===== src/rtl/rr_arbiter_8.sv =====
// Eight-way round-robin arbiter with a bounded hold time per grant.
// Grants are presented as a registered binary index plus valid for a 3-to-8 decoder.
module rr_arbiter_8 #(
  parameter int unsigned MAX_HOLD = 15
) (
  input  logic       clk,
  input  logic       rst_n,
  input  logic [7:0] req,
  input  logic       done,
  output logic [2:0] gnt_idx,
  output logic       gnt_vld,
  output logic       timeout
);

  typedef enum logic {IDLE, GRANT} state_t;

  state_t     state;
  logic [2:0] ptr;
  logic [3:0] hold_cnt;

  logic       found;
  logic [2:0] pick;
  logic       hold_limit;
  logic       req_drop;

  // Rotating priority search: first requester at or above ptr, modulo 8.
  always_comb begin
    // NOTE: every variable gets a default before any branch so no latch is inferred.
    found = 1'b0;
    pick  = ptr;
    for (int i = 0; i < 8; i++) begin
      automatic logic [2:0] idx = ptr + 3'(i);
      if (!found && req[idx]) begin
        found = 1'b1;
        pick  = idx;
      end
    end
  end

  assign hold_limit = (hold_cnt == 4'(MAX_HOLD - 1));
  assign req_drop   = !req[gnt_idx];

  always_ff @(posedge clk or negedge rst_n) begin
    if (!rst_n) begin
      state    <= IDLE;
      ptr      <= '0;
      hold_cnt <= '0;
      gnt_idx  <= '0;
      gnt_vld  <= 1'b0;
      timeout  <= 1'b0;
    end else begin
      // NOTE: non-blocking assignments so every register sees pre-edge values.
      case (state)
        IDLE: begin
          timeout <= 1'b0;
          gnt_vld <= 1'b0;
          if (found) begin
            state    <= GRANT;
            gnt_idx  <= pick;
            gnt_vld  <= 1'b1;
            ptr      <= pick + 3'd1;
            hold_cnt <= '0;
          end
        end
        GRANT: begin
          if (done || req_drop || hold_limit) begin
            state   <= IDLE;
            gnt_vld <= 1'b0;
            // Timeout only flags a forced revoke, never a voluntary or coincident release.
            timeout <= hold_limit && !done && !req_drop;
          end else if (hold_cnt != 4'hF) begin
            hold_cnt <= hold_cnt + 4'd1;
          end
        end
        default: state <= IDLE;
      endcase
    end
  end

endmodule


===== config.mk =====
export PLATFORM = ihp-sg13g2
export DESIGN_NAME = rr_arbiter_8
export DESIGN_NICKNAME = d
export VERILOG_FILES = /design/src/rtl/rr_arbiter_8.sv
export SDC_FILE = /design/constraint.sdc
export NUM_CORES = 1
export LEC_CHECK = 0
export ABC_AREA = 1
export BUFFER_PORTS_ARGS = -buffer_cell sg13g2_buf_4
export CAP_MARGIN = 20
export CORE_MARGIN = 24
export CORE_UTILIZATION = 35
export DETAILED_ROUTE_END_ITERATION = 8
export GPL_TIMING_DRIVEN = 0
export PLACE_DENSITY = 0.55
export SLEW_MARGIN = 20
export SYNTH_ARGS = -nofsm -noshare
export SYNTH_HDL_FRONTEND = slang
export SYNTH_SLANG_ARGS = --single-unit
export TNS_END_PERCENT = 5

===== constraint.sdc =====
create_clock -name clk -period 1.4 [get_ports clk]
set_input_delay 0.21 -clock clk [delete_from_list [all_inputs] [get_ports clk]]
set_output_delay 0.21 -clock clk [all_outputs]
set_load 0.05 [all_outputs]

==> metrics.md, run 1 <==
| Metric | Value |
|---|---|
| Layout Skew | `between 0.002 and 0.0025 ns` |
| Critical R2R Launch | `ptr[0]$_DFFE_PN0P_` |
| Layout area overhead | `38.1%` |
| Fin nets | `299` |
| Max Slew Vio Count | `0` |
| Drt first pass iters | `4` |
| # DRC | `0` |
| Pre-CTS setup slack | `-0.616 ns` |
| Critical path class | `flop to flop` |
| Hold depth | `3` |
| Most common cell after layout, fill and taps aside | `nand2_1` |
| Post-Syn Instances | `220` |
| Reg-to-Reg End | `gnt_idx[2]$_DFFE_PN0P_` |
| Reg-to-reg setup timing slack | `-0.37 ns` |
| Outcome | `complete, but fails checks` |
| Layout Cells excl Fill | `287` |
| Worst min path class | `primary input to flop` |
| Max-cap violations | `0` |
| Hold Startpoint | `done` |
| Syn avg cell area | `10.8 µm²` |
| Io pins | `16` |
| Largest net degree at the start of global routing | `9` |
| Dpl cell area | `2650 µm²` |
| Worst-path clk slew | `0.05 ns` |
| Total Wirelength | `5490 µm` |
| Core area | `6520 µm²` |
| Avg Vias per Cell | `5.44` |
| CP max FO | `5` |
| Synth cell types | `25` |
| Pins over their fanout limit | `0` |
| First-pass GRT wire length | `9150 µm` |
| Sequential share of the synthesized area | `0.268` |
| Ratio of cells with drive above 1 in the final layout | `0.314` |
| GPL Wtd Cong | `0.478` |
| WL/cell | `19.1 µm` |
| Rows | `21` |
| Required time of the critical path | `1.46 ns` |
| Synth warnings | `1` |
| Maximum clock path buffer count | `2` |
| Fill cells | `409` |
| Fmax | `566 MHz` |
| Highest-count cells in the layout ignoring fill and taps | `nand2_1, buf_1, nand2_2` |
| DR iter-0 viols | `107` |
| Chip Height | `130 µm` |
| Antenna-violating nets left | `0` |
| Total clock buffers created by CTS | `3` |
| Antenna cells | `0` |
| Wl on Metal2 | `2870 µm` |
| Net Count, Synth | `~230` |
| Routed length on Metal4 | `approximately 140 µm` |
| Setup WS post-layout | `-0.367 ns` |
| Tapcell Cnt | `0` |
| Worst Tran Pin Value | `0.223 ns` |
| H-tree depth | `1` |
| Metal3 WL post-DR | `2480 µm` |
| Max transition margin | `0.911` |
| Num Clock Sinks | `13` |
| Fin crit period | `1.77 ns` |
| GR Overflow Total | `0` |
| Synthesized area | `2370 µm²` |
| Initial antenna violation count | `0` |
| FF-to-FF path depth | `16` |
| Failing checks | `setup timing` |
| Hpwl dp | `4000 µm` |
| Vias in the first global route | `1590` |
| CTS Root Cell | `buf_4` |
| Final hold vios | `0` |
| Cts hold-fix bufs | `0` |
| Period utilization | `1.26` |
| Data arrival, critical path | `1.83 ns` |
| Worst hold slack | `0.291 ns` |
| Die ar. | `17000 µm²` |
| Setup crit end kind | `flop` |
| Via count | `between 1500 and 2000` |
| I/O Buffers | `15` |
| Die W | `130 µm` |
| Dpl cells | `241` |
| Final setup violation count | `12` |
| Hold path endpoint | `timeout$_DFFE_PN0P_` |
| Yosys reg bits | `13` |
| Worst-Skew Late Latency | `0.17 ns` |
| Post-route cell area | `around 3300 µm²` |
| Gr usage total | `0.0446` |
| Starting Density | `0.364` |
| CTS tree | `done` |
| Unrepaired setup endpoints after global routing | `true` |
| Critical path startpoint category | `flop` |
==> logic make-up (layout without fill, tap and decap cells) <==
group,after synthesis,after routing,share of synthesized area
compound gates,24,24,0.0963
xor+xnor,6,6,0.0367
flops,13,13,0.268
buf+inv,29,96,0.0818
simple gates,148,148,0.517
==> cell usage after synthesis <==
cell | instances | share of area
nor2_1 | 16 | 0.049
and2_1 | 3 | 0.011
o21ai_1 | 9 | 0.034
a21oi_1 | 13 | 0.050
nand2_1 | 75 | 0.23
nor4_1 | 1 | 0.0046
buf_2 | 1 | 0.0038
nand3_1 | 26 | 0.099
xnor2_1 | 6 | 0.037
dfrbpq_1 | 13 | 0.27
nand4_1 | 1 | 0.0046
nor2b_2 | 1 | 0.0054
a21oi_2 | 2 | 0.012
nor3_1 | 4 | 0.015
nand2b_2 | 1 | 0.0061
nand2_2 | 4 | 0.018
and3_1 | 3 | 0.016
nor2_2 | 4 | 0.018
inv_1 | 20 | 0.046
inv_4 | 1 | 0.0046
buf_4 | 2 | 0.012
inv_2 | 5 | 0.015
nor2b_1 | 3 | 0.011
nand3b_1 | 3 | 0.016
nand2b_1 | 3 | 0.011
==> metal layers <==
metal / global-route usage / vias up / part of all wire
Metal3: 0.0745 / 33 / 0.45
Metal1: - / 850 / -
Metal4: 0 / 0 / 0.025
Metal5: 0 / - / 0
Metal2: 0.107 / 678 / 0.52
==> stage by stage <==
| step | util | TNS [ns] |
|---|---|---|
| finish | 0.503 | -3.49 |
| detailed placement | 0.406 | -6.31 |
| global route | 0.503 | -5.02 |
| floorplan | - | -0.490 |
| CTS | 0.475 | -2.78 |
| global placement | 0.399 | -3.70 |
==> area by class of cell <==
cell class                 instances  area [µm²]  share of cell area
multi-input combinational        178        1710               0.521
timing repair buffer              63         657               0.200
sequential                        13         640               0.195
inverter                          26         172              0.0526
buffer                             3        52.6              0.0160
clock buffer                       3        43.5              0.0133
clock inverter                     1        5.44             0.00166
==> worst max path at each step <==
stage                             from                     end  cells past startpoint
CTS                 ptr[0]$_DFFE_PN0P_      ptr[2]$_DFFE_PN0P_                     18
finish              ptr[0]$_DFFE_PN0P_  gnt_idx[2]$_DFFE_PN0P_                     16
global route        ptr[0]$_DFFE_PN0P_  gnt_idx[2]$_DFFE_PN0P_                     18
detailed placement  ptr[1]$_DFFE_PN0P_      ptr[2]$_DFFE_PN0P_                     18
global placement    ptr[0]$_DFFE_PN0P_      ptr[2]$_DFFE_PN0P_                     17
floorplan           ptr[0]$_DFFE_PN0P_      ptr[2]$_DFFE_PN0P_                     18
==> timing repair <==
item	CTS	global route
gates resized for setup	40	22
setup buffers	29	13
pin swaps	20	19
setup endpoints to repair	12	12
==> flip-flops by register name, summed over array words and instances, names as in the netlist <==
signal / flops
gnt_idx: 3
gnt_vld: 1
hold_cnt: 4
ptr: 3
state: 1
timeout: 1
==> worst max-delay path, cell delays in order (launching register included) <==
cell,delay [ns]
dfrbpq_2,0.24
xnor2_1,0.14
buf_2,0.14
buf_1,0.09
nand2_2,0.06
nand3_1,0.07
nand2_2,0.07
nor2_2,0.06
nor2b_2,0.12
nand2_2,0.09
nor2_2,0.11
buf_1,0.10
buf_1,0.08
nand2b_1,0.08
nand3_1,0.06
buf_1,0.08
and2_1,0.08
Power of run 1 is left out: the tool's default activity adds up to more than one toggle a clock period on the data nets, which glitch-free logic cannot reach.
==> run 2: changes to the inputs <==
--- a/config.mk
+++ b/config.mk
@@ -8,11 +8,13 @@
 export ABC_AREA = 1
 export BUFFER_PORTS_ARGS = -buffer_cell sg13g2_buf_4
 export CAP_MARGIN = 20
-export CORE_MARGIN = 24
+export CELL_PAD_IN_SITES_DETAIL_PLACEMENT = 1
+export CELL_PAD_IN_SITES_GLOBAL_PLACEMENT = 1
 export CORE_UTILIZATION = 35
 export DETAILED_ROUTE_END_ITERATION = 8
 export GPL_TIMING_DRIVEN = 0
-export PLACE_DENSITY = 0.55
+export PLACE_DENSITY = 0.7
+export SKIP_CTS_REPAIR_TIMING = 1
 export SLEW_MARGIN = 20
 export SYNTH_ARGS = -nofsm -noshare
 export SYNTH_HDL_FRONTEND = slang
==> metrics.md, run 2 (synthesis gave the netlist of run 1 again) <==
| Metric | Value |
|---|---|
| Outcome | `complete, but fails checks` |
| Failing checks | `setup timing` |
| Setup crit end kind | `flop` |
| DR iter-0 viols | `59` |
| Chip Height | `117 µm` |
| Io pins | `16` |
| Pre-CTS setup slack | `-0.642 ns` |
| Hpwl dp | `~4300 µm` |
| Drt first pass iters | `4` |
| Avg Vias per Cell | `5.40` |
| Worst min path class | `primary input to flop` |
| Worst Tran Pin Value | `0.234 ns` |
| Die ar. | `13800 µm²` |
| Routed length on Metal4 | `25 µm` |
| Tapcell Cnt | `0` |
| Critical path class | `flop to flop` |
| H-tree depth | `1` |
| Max reg flops | `4` |
| WL/cell | `20.8 µm` |
| Ratio of cells with drive above 1 in the final layout | `0.305` |
| Crit-path slowest cell | `dfrbpq_2` |
| Max Slew Vio Count | `0` |
| Die W | `117 µm` |
| I/O Buffers | `15` |
| Max-cap violations | `0` |
| Dpl cells | `241` |
| CP max FO | `5` |
| Final setup violation count | `12` |
| CTS tree | `done` |
| Fmax | `546 MHz` |
| Pins over their fanout limit | `0` |
| Data arrival, critical path | `around 1.9 ns` |
| Worst-Skew Late Latency | `between 0.15 and 0.2 ns` |
| GPL Wtd Cong | `about 0.47` |
| Gr usage total | `0.0535` |
| Core area | `6520 µm²` |
| # DRC | `0` |
| Metal3 WL post-DR | `2470 µm` |
| Total clock buffers created by CTS | `3` |
| CP Cell Sequence | `xnor2_1 -> buf_1 -> nand2_2 -> nand3_1 -> nand2_2 -> nor2_2 -> nand2b_2 -> nor2b_2 -> nand2_2 -> nor2_2 -> nand2_2 -> buf_1 -> nand2_2 -> nand3_1 -> nand2_1 -> nand2_2 -> nand2_1` |
| Period utilization | `1.31` |
| Initial antenna violation count | `0` |
| Unrepaired setup endpoints after global routing | `true` |
| Antenna cells | `0` |
| Worst-path clk slew | `0.05 ns` |
| Final hold vios | `0` |
| Highest-count cells in the layout ignoring fill and taps | `nand2_1, nand2_2, buf_1` |
| Layout Cells excl Fill | `272` |
| Largest regs | `hold_cnt (4), gnt_idx (3), ptr (3)` |
| Starting Density | `0.364` |
| Fin crit period | `1.83 ns` |
| First-pass GRT wire length | `8550 µm` |
| Vias in the first global route | `~1500` |
| Layout Skew | `about 0.0011 ns` |
| Setup WS post-layout | `-0.430 ns` |
| Max transition margin | `0.907` |
| GR Overflow Total | `0` |
| Most common cell after layout, fill and taps aside | `nand2_1` |
| Num Clock Sinks | `13` |
| Critical path startpoint category | `flop` |
| Crit path top cell by count | `nand2_2` |
| CTS Root Cell | `buf_4` |
| Total Wirelength | `5660 µm` |
| Rows | `21` |
| Layout area overhead | `31.3%` |
| Wl on Metal2 | `3170 µm` |
| Largest net degree at the start of global routing | `9` |
| Fin nets | `~280` |
| Maximum clock path buffer count | `2` |
| Fill cells | `514` |
| CP max stage delay | `between 0.2 and 0.25 ns` |
| Biggest register | `hold_cnt` |
| Via count | `1470` |
| Required time of the critical path | `1.46 ns` |
| Antenna-violating nets left | `0` |
-- run 2: cell count changes in the layout (fill, tap and decap cells not counted), sizes merged --
cell  delta
buf     -15
-- run 2: area by class of cell --
type | instances | area, µm² | share of cell area
sequential | 13 | 640 | 0.205
timing repair buffer | 48 | 526 | 0.169
clock buffer | 3 | 43.5 | 0.0140
buffer | 3 | 52.6 | 0.0169
clock inverter | 1 | 5.44 | 0.00175
inverter | 26 | 171 | 0.0547
multi-input combinational | 178 | 1680 | 0.538
-- run 2: metrics by stage --
step	utilization	hold WS [ns]	TNS [ns]	instance area (µm²)
floorplan	-	0.283	-0.490	2380
global placement	0.399	0.296	-3.68	2600
detailed placement	0.406	0.293	-6.09	2650
CTS	0.414	0.294	-6.39	2690
global route	0.478	0.307	-6.02	3120
finish	0.478	0.288	-4.23	3120
-- run 2: metal layers --
metal   track usage  part of all wire
Metal2        0.124              0.56
Metal3       0.0932              0.44
Metal4            0            0.0044
Metal5            0                 0
-- run 2: worst paths after layout --
kind | from | to | slack, ns | cells past startpoint
setup / recovery | ptr[0]$_DFFE_PN0P_ | ptr[2]$_DFFE_PN0P_ | -0.43 | 17
hold / removal | done | timeout$_DFFE_PN0P_ | 0.29 | 3
setup reg to reg | ptr[0]$_DFFE_PN0P_ | ptr[2]$_DFFE_PN0P_ | -0.43 | 17
hold reg to reg | hold_cnt[1]$_DFFE_PN0P_ | hold_cnt[2]$_DFFE_PN0P_ | 0.31 | 2
max in group asynchronous | rst_n | ptr[0]$_DFFE_PN0P_ | 0.91 | 2
min in group asynchronous | rst_n | ptr[1]$_DFFE_PN0P_ | 0.36 | 2
-- run 2: worst max-delay path, delay by kind of cell (launching register included) --
| kind | cells | cell delay (ns) |
|---|---|---|
| and+or+nand+nor | 14 | 1.05 |
| DFF | 1 | 0.24 |
| buffers and inverters | 2 | 0.22 |
| xor gates and xnor gates | 1 | 0.20 |
Power of run 2 is left out for the same reason.
==> run 3: changes to the inputs <==
--- a/config.mk
+++ b/config.mk
@@ -19,4 +19,4 @@
 export SYNTH_ARGS = -nofsm -noshare
 export SYNTH_HDL_FRONTEND = slang
 export SYNTH_SLANG_ARGS = --single-unit
-export TNS_END_PERCENT = 5
+export TNS_END_PERCENT = 30
==> metrics.md, run 3 (synthesis gave the netlist of run 1 again) <==
| Metric | Value |
|---|---|
| Required time of the critical path | `1.46 ns` |
| Data arrival, critical path | `1.85 ns` |
| Max Slew Vio Count | `0` |
| Core area | `~6500 µm²` |
| DR iter-0 viols | `65` |
| Hold path endpoint | `timeout$_DFFE_PN0P_` |
| CP max FO | `6` |
| Biggest register | `hold_cnt` |
| Setup WS post-layout | `-0.392 ns` |
| Crit. Startpoint | `ptr[0]$_DFFE_PN0P_` |
| Most common cell after layout, fill and taps aside | `nand2_1` |
| Initial antenna violation count | `0` |
| Critical R2R Launch | `ptr[0]$_DFFE_PN0P_` |
| Highest-count cells in the layout ignoring fill and taps | `nand2_1, nand2_2, buf_1` |
| Worst min path class | `primary input to flop` |
| Worst Tran Pin Value | `between 0.2 and 0.25 ns` |
| Starting Density | `0.364` |
| Sum Neg Setup Slack | `-3.86 ns` |
| Tapcell Cnt | `0` |
| Io pins | `16` |
| GPL Wtd Cong | `0.474` |
| Worst hold slack | `slightly below 0.3 ns` |
| Antenna-violating nets left | `0` |
| Die ar. | `13800 µm²` |
| Avg Vias per Cell | `5.52` |
| Ratio of cells with drive above 1 in the final layout | `0.301` |
| Total clock buffers created by CTS | `3` |
| Gr usage total | `0.0544` |
| Hold Startpoint | `done` |
| Num Clock Sinks | `13` |
| Dpl cells | `241` |
| Worst-path clk slew | `0.04 ns` |
| GR Overflow Total | `0` |
| Layout area overhead | `32.0%` |
| Worst-Skew Late Latency | `0.17 ns` |
| Drt first pass iters | `4` |
| Footprint of the multi-input gates | `between 1500 and 2000 µm²` |
| FF-to-FF path depth | `19` |
| Period utilization | `1.28` |
| Largest regs | `hold_cnt (4), gnt_idx (3), ptr (3)` |
| Layout Cells excl Fill | `276` |
| Reg-to-Reg End | `ptr[2]$_DFFE_PN0P_` |
| Fill cells | `around 530` |
| Largest net degree at the start of global routing | `9` |
| # DRC | `0` |
| Max reg flops | `4` |
| Sequential cell area | `640 µm²` |
| Final hold vios | `0` |
| Fin nets | `288` |
| Fmax | `approximately 560 MHz` |
| First-pass GRT wire length | `approximately 9000 µm` |
| Total Wirelength | `5810 µm` |
| Critical path class | `flop to flop` |
| Critical path startpoint category | `flop` |
| Layout Skew | `0.00320 ns` |
| Hpwl dp | `4410 µm` |
| Final setup violation count | `12` |
| Rows | `21` |
| CTS tree | `done` |
| H-tree depth | `1` |
| Via count | `1523` |
| Vias in the first global route | `1554` |
| WL/cell | `roughly 21 µm` |
| Max transition margin | `0.910` |
| Antenna cells | `0` |
| I/O Buffers | `15` |
| Pre-CTS setup slack | `-0.683 ns` |
| Maximum clock path buffer count | `2` |
| Pins over their fanout limit | `0` |
| Reg-to-reg setup timing slack | `-0.39 ns` |
| Setup crit end kind | `flop` |
| CTS Root Cell | `buf_4` |
| Outcome | `complete, but fails checks` |
| Chip Height | `~120 µm` |
| Failing checks | `setup timing` |
| Fin crit period | `1.79 ns` |
| Die W | `117 µm` |
| Hold depth | `3` |
| Max-cap violations | `0` |
| Unrepaired setup endpoints after global routing | `true` |
run 3: stage by stage:
step           utilization  cell area, µm²
5_1_grt              0.481            3130
3_3_place_gp         0.400            2610
2_1_floorplan            -            2390
6_report             0.481            3130
3_5_place_dp         0.407            2650
4_1_cts              0.414            2700
run 3: final cells by class:
cell class | count | area share
Inverter | 26 | 0.0539
Timing Repair Buffer | 52 | 0.174
Buffer | 3 | 0.0151
Clock buffer | 3 | 0.0139
Sequential cell | 13 | 0.205
Multi-Input combinational cell | 178 | 0.536
Clock inverter | 1 | 0.00174
run 3: metal layers:
layer	GRT usage	vias up	wire length, µm
Metal1	-	824	-
Metal2	0.126	697	3180
Metal3	0.0952	2	2620
Metal4	0	0	6
Metal5	0	-	0
run 3: worst max path at each step:
stage | to | slack, ns
after global placement | ptr[2]$_DFFE_PN0P_ | -0.39
after detailed placement | ptr[2]$_DFFE_PN0P_ | -0.68
final | ptr[2]$_DFFE_PN0P_ | -0.39
after global routing | ptr[2]$_DFFE_PN0P_ | -0.51
after CTS | ptr[2]$_DFFE_PN0P_ | -0.70
after floorplan | ptr[2]$_DFFE_PN0P_ | -0.10
run 3: worst max-delay path, cell delays in order, from the launching register on:
cell and delay, ns:
dfrbpq_2 0.22, buf_1 0.08, xnor2_1 0.09, buf_2 0.12
inv_4 0.05, nand2_2 0.05, nand3_1 0.07, nand2_2 0.09
nor2_2 0.09, nand2b_2 0.05, nor2b_2 0.08, nand2_2 0.08
nor2_2 0.11, a21oi_2 0.10, buf_8 0.10, buf_1 0.08
nand2_1 0.05, nand2_2 0.08, nand2_2 0.04, nand2_2 0.04
Power of run 3 is left out for the same reason.
